===== src/rtl/mmio_port_responder.sv =====
// MMIO responder on the data-memory bus: a 16-byte register window with a paced TX FIFO
// that drives PortOut/PortStrobe, and a synchronized PortIn with a sticky change flag.
module mmio_port_responder #(
  parameter logic [31:0] BASE_ADDR   = 32'h1001_0040,
  parameter int unsigned FIFO_DEPTH  = 4,
  parameter int unsigned HOLD_CYCLES = 8
) (
  input  logic        clk,
  input  logic        reset,
  input  logic [31:0] Address,
  input  logic [31:0] WriteData,
  input  logic        MemWrite,
  input  logic        MemRead,
  output logic [31:0] ReadData,
  output logic        Hit,
  input  logic [7:0]  PortIn,
  output logic [31:0] PortOut,
  output logic        PortStrobe
);
  localparam int unsigned AW = $clog2(FIFO_DEPTH);
  localparam int unsigned CW = AW + 1;
  localparam int unsigned HW = $clog2(HOLD_CYCLES);

  typedef enum logic [1:0] {
    REG_TXDATA = 2'd0,
    REG_PORTIN = 2'd1,
    REG_STATUS = 2'd2,
    REG_COUNT  = 2'd3
  } reg_sel_e;

  typedef enum logic {
    IDLE,
    HOLD
  } state_e;

  state_e         state_q, state_d;
  logic [31:0]    mem_q [FIFO_DEPTH];
  logic [AW-1:0]  wr_ptr_q, rd_ptr_q;
  logic [CW-1:0]  count_q, count_d;
  logic [HW-1:0]  hold_cnt_q;
  logic [31:0]    port_out_q;
  logic           strobe_q;
  logic           ovf_q, in_chg_q;
  logic [7:0]     s1_q, in_sync_q, in_prev_q;

  reg_sel_e       sel;
  logic           full, empty, busy;
  logic           tx_wr, st_wr, push, load;
  logic           ovf_set, in_chg_set;
  logic           unused_addr_bits;

  assign unused_addr_bits = ^Address[1:0];

  assign Hit        = (Address[31:4] == BASE_ADDR[31:4]);
  assign sel        = reg_sel_e'(Address[3:2]);
  assign full       = (count_q == CW'(FIFO_DEPTH));
  assign empty      = (count_q == '0);
  assign busy       = (state_q == HOLD);
  assign tx_wr      = Hit && MemWrite && (sel == REG_TXDATA);
  assign st_wr      = Hit && MemWrite && (sel == REG_STATUS);
  // full is the pre-edge occupancy, so a same-edge pop never rescues a push
  assign push       = tx_wr && !full;
  assign ovf_set    = tx_wr && full;
  assign in_chg_set = (in_sync_q != in_prev_q);

  assign PortOut    = port_out_q;
  assign PortStrobe = strobe_q;

  // Drain FSM: state register
  always_ff @(posedge clk) begin
    if (!reset) state_q <= IDLE;
    else        state_q <= state_d;
  end

  // Drain FSM: next state
  always_comb begin
    state_d = state_q;
    case (state_q)
      IDLE: if (!empty) state_d = HOLD;
      HOLD: if (hold_cnt_q == '0 && empty) state_d = IDLE;
      default: state_d = IDLE;
    endcase
  end

  // Drain FSM: outputs
  always_comb begin
    load = 1'b0;
    case (state_q)
      IDLE:    load = !empty;
      HOLD:    load = !empty && (hold_cnt_q == '0);
      default: load = 1'b0;
    endcase
  end

  always_comb begin
    count_d = count_q;
    case ({push, load})
      2'b10:   count_d = count_q + 1'b1;
      2'b01:   count_d = count_q - 1'b1;
      default: count_d = count_q;
    endcase
  end

  always_ff @(posedge clk) begin
    if (push) mem_q[wr_ptr_q] <= WriteData;
  end

  always_ff @(posedge clk) begin
    if (!reset) begin
      wr_ptr_q   <= '0;
      rd_ptr_q   <= '0;
      count_q    <= '0;
      hold_cnt_q <= '0;
      port_out_q <= '0;
      strobe_q   <= 1'b0;
    end else begin
      count_q  <= count_d;
      strobe_q <= load;
      if (push) wr_ptr_q <= wr_ptr_q + 1'b1;
      if (load) begin
        port_out_q <= mem_q[rd_ptr_q];
        rd_ptr_q   <= rd_ptr_q + 1'b1;
        hold_cnt_q <= HW'(HOLD_CYCLES - 1);
      end else if (state_q == HOLD && hold_cnt_q != '0) begin
        hold_cnt_q <= hold_cnt_q - 1'b1;
      end
    end
  end

  // Sticky flags: a set on the same edge as a software clear wins
  always_ff @(posedge clk) begin
    if (!reset) begin
      ovf_q     <= 1'b0;
      in_chg_q  <= 1'b0;
      s1_q      <= '0;
      in_sync_q <= '0;
      in_prev_q <= '0;
    end else begin
      ovf_q     <= (ovf_q && !(st_wr && WriteData[3])) || ovf_set;
      in_chg_q  <= (in_chg_q && !(st_wr && WriteData[4])) || in_chg_set;
      s1_q      <= PortIn;
      in_sync_q <= s1_q;
      in_prev_q <= in_sync_q;
    end
  end

  always_comb begin
    ReadData = '0;
    if (Hit && MemRead) begin
      case (sel)
        REG_TXDATA: ReadData = port_out_q;
        REG_PORTIN: ReadData = {24'b0, in_sync_q};
        REG_STATUS: ReadData = {27'b0, in_chg_q, ovf_q, busy, full, empty};
        REG_COUNT:  ReadData = {{(32 - CW){1'b0}}, count_q};
        default:    ReadData = '0;
      endcase
    end
  end

endmodule


===== config.mk =====
export PLATFORM = asap7
export DESIGN_NAME = mmio_port_responder
export DESIGN_NICKNAME = d
export VERILOG_FILES = /design/src/rtl/mmio_port_responder.sv
export SDC_FILE = /design/constraint.sdc
export NUM_CORES = 1
export LEC_CHECK = 0
export ABC_AREA = 1
export BUFFER_PORTS_ARGS = -buffer_cell BUFx2_ASAP7_75t_R
export CAP_MARGIN = 5
export CORE_MARGIN = 2
export CORE_UTILIZATION = 58
export CORNER = TC
export DETAILED_ROUTE_END_ITERATION = 7
export PLACE_DENSITY = 0.81
export SLEW_MARGIN = 20
export SYNTH_ARGS = -nofsm -noshare
export SYNTH_HDL_FRONTEND = slang
export SYNTH_SLANG_ARGS = --single-unit

===== constraint.sdc =====
# times in ps, capacitances in fF
create_clock -name clk -period 346 [get_ports clk]
set_clock_uncertainty 20 [all_clocks]
set_input_delay 17.3 -clock clk [delete_from_list [all_inputs] [get_ports clk]]
set_output_delay 17.3 -clock clk [all_outputs]
set_load 10 [all_outputs]

==> impl_metrics.toml, run 1 <==
[outcome]
status = "complete, no violations"

[worst_setup_path]
critPathRequiredTime_ps = 309
crit_path_max_fanout = 4
cp-start-kind = "register"
cp_num_buf_inv = 3
rr_endpoint = "mem_q[1][5]"
critPathMaxStageDelay_ps = 57
ws_path_type = "reg -> out"
crit_path_end_kind = "output port"
wp_data_arrival_ps = 295
worst_path_dominant_cell_family = "buffers and inverters"
slowest_stage = "DFFHQNx1_ASAP7_75t_R"
regToRegStartpoint = "count_q[2]"
worst_reg2reg_path_depth = 9
r2r_setup_slack_ps = 16
timing.critical_path.cells = "BUFx3, INVx1, AND3x1, AO221x1, AO21x1, AND2x2, BUFx6f"

[min_path]
class_of_the_most_critical_hold_timing_path = "in -> reg"
hold_depth = 6
min_to = "mem_q[2][14]"
holdCritStartpoint = "WriteData[14]"

[synth]
synthDominantAreaCellType = "DFFHQNx1_ASAP7_75t_R"
synth_area_leaders = "DFFHQNx1_ASAP7_75t_R (42%), NOR2x1_ASAP7_75t_R (15%), AO21x2_ASAP7_75t_R (9.4%)"
share_of_flip_flops_with_an_asynchronous_set_or_reset_pct = 0
yosysMostFrequentCell = "NOR2x1_ASAP7_75t_R"
avgSynthCellArea_sq_um = 0.1318
syn_nets = 1131
synth_top_cells_by_count = "NOR2x1_ASAP7_75t_R (246), DFFHQNx1_ASAP7_75t_R (198), AO21x2_ASAP7_75t_R (128)"
synth_seq_area_share_pct = 41.51
synthCells = 1055
yosys.area.top_type_share_pct = 41.51
ys_ff_latch = 198
netlist-cell-type-count = 34
ys.flop_type = "DFFHQNx1_ASAP7_75t_R"
syn-cell-area_sq_um = 139.1
synth.yosys.warnings = 1

[finish]
fillers = 1213
finalNonFillerCells = 1508
n_antenna_cell = 0
areaGrowthSynthToFinish_pct = 21.32
final_core_utilization_pct = 72.52
area_of_the_multi_input_gates_sq_um = 69.77
finish.net_count = 1461
post_route_cells_drive_above_1_share_pct = 48.78
seqCellArea_sq_um = 57.77

[routing]
route.layer.m2.wl_um = 1129
via_count = 9979
route.antenna.remaining_nets = 0
detail_route.drc_violations = 0
post_drt_wl_per_cell_um = 1.878
routed-wl-m3_um = 1349
drt_first_pass_iters = 4
drt_iter0_markers = 171
wl_m4_um = 283
finalWirelength_um = 2832
average_vias_per_placed_instance = 6.617

[timing]
relSlewSlack_pct = 57.47
final-setup-viol-count = 0
tightest_slew_ps = 136.1
report.final.hold_viol_count = 0
timing.final.crit_period_ps = 332.5
max_clock_freq_mhz = 3008
finalCritPeriodShare_pct = 96.09
report.final.slew_viol_count = 0

[clock_network]
cts_tree = "built"
cts_inserted_buffers = 17
clk_pin_slew_ps = 19
clk_root_buffer_cell = "BUFx4_ASAP7_75t_R"
cts.sinks = 198
clk_latency_ps = 85
clk_path_buf_depth = 2
h-tree-depth = 4

[grt]
grt.total_usage_pct = 8.962
first_global_vias = 9325
wire_length_of_the_first_global_routing_pass_um = 4545
gr-total-overflow = 0
grt_max_degree = 56

[die]
initial_utilization_pct = 59.77
number_of_i_o_pins = 142
chipHeight_um = 19.49
die-area_sq_um = 379.7
die_w_um = 19.49
floorplan.rows = 56
core_area_sq_um = 232.7

[power]
pwr_density_cell_mw_per_mm2 = 12870
p_leak_nw = 168.1
vdd_drop_max_v = 0.005391

[placed_design]
dp_hpwl_um = 1853
gp_congestion = 0.5444
portBuffers = 139
place.detailed.instances = 1268

[flow_run]
drv.max_cap_violation_count = 0
-- power breakdown --
group	internal, mW	leakage [nW]	switching, mW	total (mW)
combinational	0.344	118	0.497	0.841
sequential	0.783	42.9	0.0279	0.811
clock	0.273	7.41	0.248	0.521
-- cell families (layout without fill, tap and decap cells) --
family | after synthesis | after routing | synth area share, %
buf+inv | 148 | 489 | 8.417
flops | 198 | 198 | 41.51
xor+xnor | 10 | 10 | 1.153
compound gates | 300 | 300 | 22.16
simple gates | 399 | 399 | 26.76
-- what timing repair did --
item | 4_1_cts | 5_1_grt
hold buffers | 209 | 0
setup buffers | 1 | 1
gates resized for setup | 6 | 1
pin swaps | 0 | 0
endpoints found under the setup margin | 1 | 2
hold endpoints to repair | 174 | 0
-- placed cells by master, fill, tap and decap left out, types with 2 or more instances in the layout --
cell type and instances:
AND2x2_ASAP7_75t_R 24, AND3x1_ASAP7_75t_R 49, AO21x1_ASAP7_75t_R 54, AO21x2_ASAP7_75t_R 128
AO221x1_ASAP7_75t_R 2, AO22x1_ASAP7_75t_R 4, AO32x1_ASAP7_75t_R 7, AOI21x1_ASAP7_75t_R 19
BUFx10_ASAP7_75t_R 19, BUFx2_ASAP7_75t_R 348, BUFx3_ASAP7_75t_R 18, BUFx6f_ASAP7_75t_R 13
DFFHQNx1_ASAP7_75t_R 197, INVx1_ASAP7_75t_R 77, INVx3_ASAP7_75t_R 5, INVx6_ASAP7_75t_R 4
NAND2x1_ASAP7_75t_R 39, NAND2x2_ASAP7_75t_R 8, NAND3x1_ASAP7_75t_R 3, NOR2x1_ASAP7_75t_R 246
NOR2x2_ASAP7_75t_R 15, NOR3x1_ASAP7_75t_R 4, OA211x2_ASAP7_75t_R 17, OA21x2_ASAP7_75t_R 62
OAI21x1_ASAP7_75t_R 6, OR3x1_ASAP7_75t_R 4, XNOR2x2_ASAP7_75t_R 8, XOR2x2_ASAP7_75t_R 2
-- state kept, by name (all words and copies together), names as in the netlist --
name	count
in_chg_q	1
wr_ptr_q	2
in_sync_q	8
busy	1
hold_cnt_q	3
PortOut	32
ovf_q	1
s1_q	8
in_prev_q	8
PortStrobe	1
mem_q	128
rd_ptr_q	2
count_q	3
-- how the worst max path moves through the flow --
stage / start / to / slack [ps] / cells past startpoint
2_1_floorplan: count_q[0] / mem_q[2][11] / 15 / 7
3_3_place_gp: count_q[2] / mem_q[1][9] / 25 / 8
3_5_place_dp: count_q[2] / mem_q[1][9] / 21 / 8
4_1_cts: count_q[2] / ReadData[1] / 2 / 7
5_1_grt: count_q[0] / ReadData[0] / -0.05 / 7
6_report: count_q[1] / ReadData[1] / 14 / 7
-- worst reg2reg max path, stage by stage (launching register included) --
cell and delay (ps):
DFFHQNx1_ASAP7_75t_R 61, INVx3_ASAP7_75t_R 13, AND3x4_ASAP7_75t_R 34, INVx6_ASAP7_75t_R 12, NAND3x2_ASAP7_75t_R 36, NOR2x2_ASAP7_75t_R 42
BUFx6f_ASAP7_75t_R 38, NOR2x1_ASAP7_75t_R 25, AO21x2_ASAP7_75t_R 19, BUFx2_ASAP7_75t_R 18
-- per-layer routing --
layer,vias to the layer above,share of wire (%),track usage [%]
M7,-,0,0
M6,0,0,0
M5,0,2.5,2.080
M4,65,10,3.007
M3,495,48,17.66
M2,5325,40,20.89
M1,4094,-,-
-- layout make-up --
class / count / share of cell area [%]
Clock buffer: 22 / 2.583
Clock inverter: 8 / 0.5702
Inverter: 80 / 2.143
Multi-Input combinational cell: 709 / 41.34
Sequential cell: 198 / 34.23
Tap cell: 112 / 1.935
Timing Repair Buffer: 379 / 17.19
-- metrics by stage --
| stage | setup WS, ps | hold WS, ps | instance area (sq um) | power (mW) | TNS, ps |
|---|---|---|---|---|---|
| after detailed placement | 21.49 | 20.14 | 147.9 | 1.642 | 0 |
| after floorplan | 14.98 | 3.346 | 139.1 | 1.498 | 0 |
| after global routing | -0.05485 | 2.180 | 168.7 | 2.235 | -0.05485 |
| final | 13.54 | 6.000 | 168.7 | 2.173 | 0 |
| after CTS | 2.290 | 3.785 | 168.7 | 2.180 | 0 |
| after global placement | 24.72 | 20.12 | 147.9 | 1.638 | 0 |
Power figures use the tool's default switching activity.
==> inputs of run 2 (changes only) <==
--- a/config.mk
+++ b/config.mk
@@ -8,7 +8,7 @@
 export ABC_AREA = 1
 export BUFFER_PORTS_ARGS = -buffer_cell BUFx2_ASAP7_75t_R
 export CAP_MARGIN = 5
-export CORE_MARGIN = 2
+export CORE_MARGIN = 1
 export CORE_UTILIZATION = 58
 export CORNER = TC
 export DETAILED_ROUTE_END_ITERATION = 7
==> run 2 against run 1 <==
- clock power increased by 8.8%
- first-iteration DRC count increased by 19%
- via count decreased by 0.56%
- critical endpoint unchanged
- largest cell class unchanged
- highest routed layer unchanged
==> impl_metrics.toml, run 2 (synthesized netlist as in run 1, its figures left out) <==
[flow_run]
drv.max_cap_violation_count = 0

[placed_design]
dpl-instance-area_sq_um = 147.8
place.detailed.instances = 1268
portBuffers = 139
dp_hpwl_um = 1702
gp_congestion = 0.5537

[die]
initial_utilization_pct = 58.52
floorplan.rows = 57
number_of_i_o_pins = 142
core_area_sq_um = 237.7
chipHeight_um = 17.49
die_w_um = 17.49
die-area_sq_um = 305.7

[finish]
largest_reg_flops = 128
layout_cell_area_excl_fill_sq_um = 169.9
finish.net_count = 1458
register_containing_the_most_flip_flops_in_the_final_layout = "mem_q"
finalNonFillerCells = 1509
post_route_cells_drive_above_1_share_pct = 48.75
most_common_cell_after_layout_fill_and_taps_aside = "BUFx2_ASAP7_75t_R"
most-common-layout-cells = "BUFx2_ASAP7_75t_R (346), NOR2x1_ASAP7_75t_R (246), DFFHQNx1_ASAP7_75t_R (197)"
fillers = 1186
areaGrowthSynthToFinish_pct = 22.17
final_core_utilization_pct = 71.49
n_antenna_cell = 0

[timing]
tightest_slew_ps = 195.7
finalCritPeriodShare_pct = 97.96
report.final.slew_viol_count = 0
final-setup-viol-count = 0
timing.final.crit_period_ps = 339.0
grt_setup_unrepaired = "true"
hold-worst-slack_ps = 5.162
report.final.hold_viol_count = 0
relSlewSlack_pct = 38.85
setup-tns-final_ps = 0
max_clock_freq_mhz = 2950

[routing]
drt_iter0_markers = 204
drt_first_pass_iters = 6
finalWirelength_um = 2708
via_count = 9923
post_drt_wl_per_cell_um = 1.795
route.antenna.remaining_nets = 0
detail_route.drc_violations = 0
average_vias_per_placed_instance = 6.576

[clock_network]
clk_pin_slew_ps = 21
clk_latency_ps = 86
clk_root_buffer_cell = "BUFx4_ASAP7_75t_R"
cts_tree = "built"
h-tree-depth = 4
cts.sinks = 198
cts_inserted_buffers = 17
clk_path_buf_depth = 2

[worst_setup_path]
start_point_of_the_critical_path = "count_q[2]"
cp-start-kind = "register"
critPathRequiredTime_ps = 309
crit_path_end_kind = "output port"
wp_data_arrival_ps = 302
rr_endpoint = "PortOut[1]"
regToRegStartpoint = "count_q[0]"
crit_path_max_fanout = 4
r2r_setup_slack_ps = 10
worst_reg2reg_path_depth = 7
ws_path_type = "reg -> out"

[grt]
m4_usage_pct = 2.576
first_global_vias = 9629
gr-total-overflow = 0
use_m2_pct = 24.75
wire_length_of_the_first_global_routing_pass_um = 4394
gr-usage-m3_pct = 23.10
grt_max_degree = 81
grt_busiest_layer = "M2"
grt.total_usage_pct = 10.91

[min_path]
min_to = "mem_q[2][25]"
class_of_the_most_critical_hold_timing_path = "in -> reg"
hold_depth = 6
holdCritStartpoint = "WriteData[25]"

[power]
p_leak_nw = 169.2
vdd_drop_max_v = 0.005300
pwr_density_cell_mw_per_mm2 = 13020

[outcome]
status = "complete, no violations"
run 2: changes by cell type in the layout (fill, tap and decap cells not counted):
cell and delta:
INVx8_ASAP7_75t_R +1, INVx6_ASAP7_75t_R -1, BUFx10_ASAP7_75t_R +1, BUFx6f_ASAP7_75t_R -2
CKINVDCx6p67_ASAP7_75t_R +1, BUFx4f_ASAP7_75t_R -1, BUFx24_ASAP7_75t_R +1, BUFx2_ASAP7_75t_R -2
INVx5_ASAP7_75t_R +3, INVx3_ASAP7_75t_R -4, CKINVDCx5p33_ASAP7_75t_R +2
run 2: per-stage QoR:
stage | setup WS [ps] | power, mW
after floorplan | 14.98 | 1.498
after global placement | 26.36 | 1.632
after detailed placement | 19.90 | 1.637
after CTS | 0.5474 | 2.217
after global routing | -2.607 | 2.273
final | 7.043 | 2.213
run 2: area by class of cell:
type,count,area [sq um],area share (%)
clock buffers,22,4.593,2.703
flip-flops and latches,198,57.77,33.99
repair buffers,376,28.87,16.99
clock inverters,10,1.997,1.175
multi-input cells,709,69.77,41.06
inverters,80,3.616,2.128
well taps,114,3.324,1.956
run 2: power breakdown:
part / switching, mW / internal, mW / leakage, nW
clock network: 0.269 / 0.298 / 8.40
logic: 0.494 / 0.342 / 118
registers: 0.0283 / 0.781 / 42.9
run 2: what timing repair did:
item / in CTS / in global routing
hold endpoints to repair: 162 / 0
resized for setup: 5 / 3
endpoints found under the setup margin: 1 / 2
setup buffers: 1 / 1
hold buffers: 207 / 0
cloned: 0 / 0
run 2: worst max-delay path, cell delays in order (launching register included):
cell and delay, ps:
DFFHQNx1_ASAP7_75t_R 62, INVx3_ASAP7_75t_R 12, AND3x4_ASAP7_75t_R 28, BUFx6f_ASAP7_75t_R 21, AO221x1_ASAP7_75t_R 29, AO21x1_ASAP7_75t_R 21, AND2x2_ASAP7_75t_R 20, BUFx6f_ASAP7_75t_R 22
run 2: routing by layer:
layer,wire [um],vias to the layer above
M1,-,4090
M2,1024,5283
M3,1340,490
M4,283,60
M5,59,0
M6,0,0
M7,0,-
run 2: worst max-delay path by stage:
stage,end,slack [ps],cells past startpoint
after floorplan,mem_q[2][11],15,7
after global placement,mem_q[1][21],26,8
after detailed placement,mem_q[1][18],20,8
after CTS,ReadData[1],0.5,7
after global routing,ReadData[1],-3,7
final,ReadData[1],7,7
==> inputs of run 3 (changes only) <==
--- a/config.mk
+++ b/config.mk
@@ -11,8 +11,10 @@
 export CORE_MARGIN = 1
 export CORE_UTILIZATION = 58
 export CORNER = TC
+export CTS_BUF_LIST = BUFx16f_ASAP7_75t_R
 export DETAILED_ROUTE_END_ITERATION = 7
-export PLACE_DENSITY = 0.81
+export MAX_ROUTING_LAYER = M5
+export PLACE_DENSITY_LB_ADDON = 0.3
 export SLEW_MARGIN = 20
 export SYNTH_ARGS = -nofsm -noshare
 export SYNTH_HDL_FRONTEND = slang
==> run 3 against run 2 <==
- design area shrank 1.8%
- non-clock buffer count shrank 67
- highest routed layer unchanged
- worst setup slack lost 0.90 ps
- sequential power grew 0.6%
- largest cell class unchanged
- register-to-register slack lost 4 ps
- critical path type is now reg -> reg
==> impl_metrics.toml, run 3 (synthesized netlist as in run 1, its figures left out) <==
[finish]
finish.net_count = 1391
areaGrowthSynthToFinish_pct = 19.99
fillers = 1186
n_antenna_cell = 0
post_route_cells_drive_above_1_share_pct = 46.16
most_common_cell_after_layout_fill_and_taps_aside = "BUFx2_ASAP7_75t_R"
most-common-layout-cells = "BUFx2_ASAP7_75t_R (273), NOR2x1_ASAP7_75t_R (246), DFFHQNx1_ASAP7_75t_R (197)"
layout_cell_area_excl_fill_sq_um = 166.9
largest_reg_flops = 128
register_containing_the_most_flip_flops_in_the_final_layout = "mem_q"
final_core_utilization_pct = 70.22

[grt]
gr-total-overflow = 0
wire_length_of_the_first_global_routing_pass_um = 4202
grt_max_degree = 63
first_global_vias = 9007
grt.total_usage_pct = 13.63

[timing]
final-setup-viol-count = 0
setup-tns-final_ps = 0
relSlewSlack_pct = 61.66
tightest_slew_ps = 122.7
max_clock_freq_mhz = 2942
finalCritPeriodShare_pct = 98.22
report.final.hold_viol_count = 0
report.final.slew_viol_count = 0
grt_setup_unrepaired = "false"
timing.final.crit_period_ps = 339.9

[routing]
post_drt_wl_per_cell_um = 1.816
drt_iter0_markers = 149
route.antenna.remaining_nets = 0
wl_m4_um = 264
detail_route.drc_violations = 0
routed-wl-m3_um = 1292
route.layer.m2.wl_um = 1009
drt_first_pass_iters = 4
via_count = 9558
average_vias_per_placed_instance = 6.628
finalWirelength_um = 2618

[die]
floorplan.rows = 57
number_of_i_o_pins = 142
die-area_sq_um = 305.7
initial_utilization_pct = 58.52
chipHeight_um = 17.49
core_area_sq_um = 237.7
die_w_um = 17.49

[clock_network]
clk_root_buffer_cell = "BUFx16f_ASAP7_75t_R"
cts.sinks = 198
cts_tree = "built"
h-tree-depth = 4
clk_pin_slew_ps = 15
clk_latency_ps = 64
clk_path_buf_depth = 2
cts_inserted_buffers = 17

[worst_setup_path]
timing.critical_path.cells = "INVx3, AND3x2, INVx6, NAND3x2, NOR2x2, BUFx6f, NOR2x1, AO21x2, BUFx2"
ws_path_type = "reg -> reg"
wp_data_arrival_ps = 370
critPathRequiredTime_ps = 376
critPathMaxStageDelay_ps = 60
cp-start-kind = "register"
crit_path_max_fanout = 16
crit_path_end_kind = "register"
slowest_stage = "DFFHQNx1_ASAP7_75t_R"

[outcome]
status = "complete, no violations"

[power]
p_int_mw = 1.534
pwr_density_cell_mw_per_mm2 = 14050
netSwitchingFraction_pct = 34.59
p_leak_nw = 169.1
seq_power_share_pct = 34.7
switchingPower_mw = 0.8112
vdd_drop_max_v = 0.008410
power_frac_comb_pct = 35.0
design_power_total_mw = 2.346
p_clk_share_pct = 30.2

[flow_run]
drv.max_cap_violation_count = 0

[placed_design]
gp_congestion = 0.5867
dp_hpwl_um = 1711
portBuffers = 139
dpl-instance-area_sq_um = 148.8

[min_path]
class_of_the_most_critical_hold_timing_path = "in -> reg"
[run 3: changes by cell type in the layout (fill, tap and decap cells not counted), sizes merged]
cell     delta
INV         +4
BUF        -69
CKINVDC     -2
[run 3: area by class of cell]
| type | count | area (sq um) | share of cell area [%] |
|---|---|---|---|
| clock buffer | 20 | 6.415 | 3.844 |
| inverter | 80 | 3.616 | 2.167 |
| clock inverter | 12 | 1.662 | 0.9959 |
| multi-input combinational | 709 | 69.66 | 41.74 |
| timing repair buffer | 309 | 24.45 | 14.65 |
| sequential | 198 | 57.77 | 34.61 |
| tap | 114 | 3.324 | 1.992 |
[run 3: what timing repair did]
action                                  in CTS  in global routing
endpoints found under the setup margin       1                 10
endpoints found under the hold margin      138                 11
hold buffers                               131                  4
pin swaps                                    0                  1
gates resized for setup                      1                  1
setup buffers                                0                  2
[run 3: layer usage]
layer / vias to the layer above / share of wire (%) / global-route usage [%]
M1: 3956 / - / -
M5: 0 / 2.0 / 2.373
M4: 60 / 10 / 2.189
M2: 5077 / 39 / 24.30
M7: - / 0 / -
M6: 0 / 0 / -
M3: 465 / 49 / 21.92
[run 3: through the flow]
step	worst slack, ps	hold slack (ps)	instances
finish	6.146	0.9240	1442
CTS	4.983	0.1665	1436
global route	0.3532	0.3227	1442
global placement	17.50	20.11	1273
floorplan	14.98	3.346	1055
detailed placement	16.17	20.09	1273
[run 3: power by group through the flow]
| stage | Combinational, mW | Clock (mW) | Sequential (mW) |
|---|---|---|---|
| final | 0.821 | 0.709 | 0.815 |
| after global routing | 0.856 | 0.733 | 0.817 |
| after CTS | 0.823 | 0.714 | 0.816 |
| after detailed placement | 0.801 | 0 | 0.834 |
| after global placement | 0.797 | 0 | 0.834 |
| after floorplan | 0.666 | 0 | 0.832 |
[run 3: worst max-delay path, delay by kind of cell (launching register included)]
family / cells / cell delay (ps)
and+or+nand+nor: 4 / 135
AOI/OAI and AO/OA: 1 / 18
buffers and inverters: 4 / 86
DFF: 1 / 60
[run 3: worst paths after layout]
kind / startpoint / end / slack (ps) / cells after the start
max: count_q[2] / mem_q[1][26] / 6 / 9
min: reset / count_q[0] / 0.9 / 3
max reg2reg: count_q[2] / mem_q[1][26] / 6 / 9
min reg2reg: s1_q[1] / in_sync_q[1] / 24 / 1
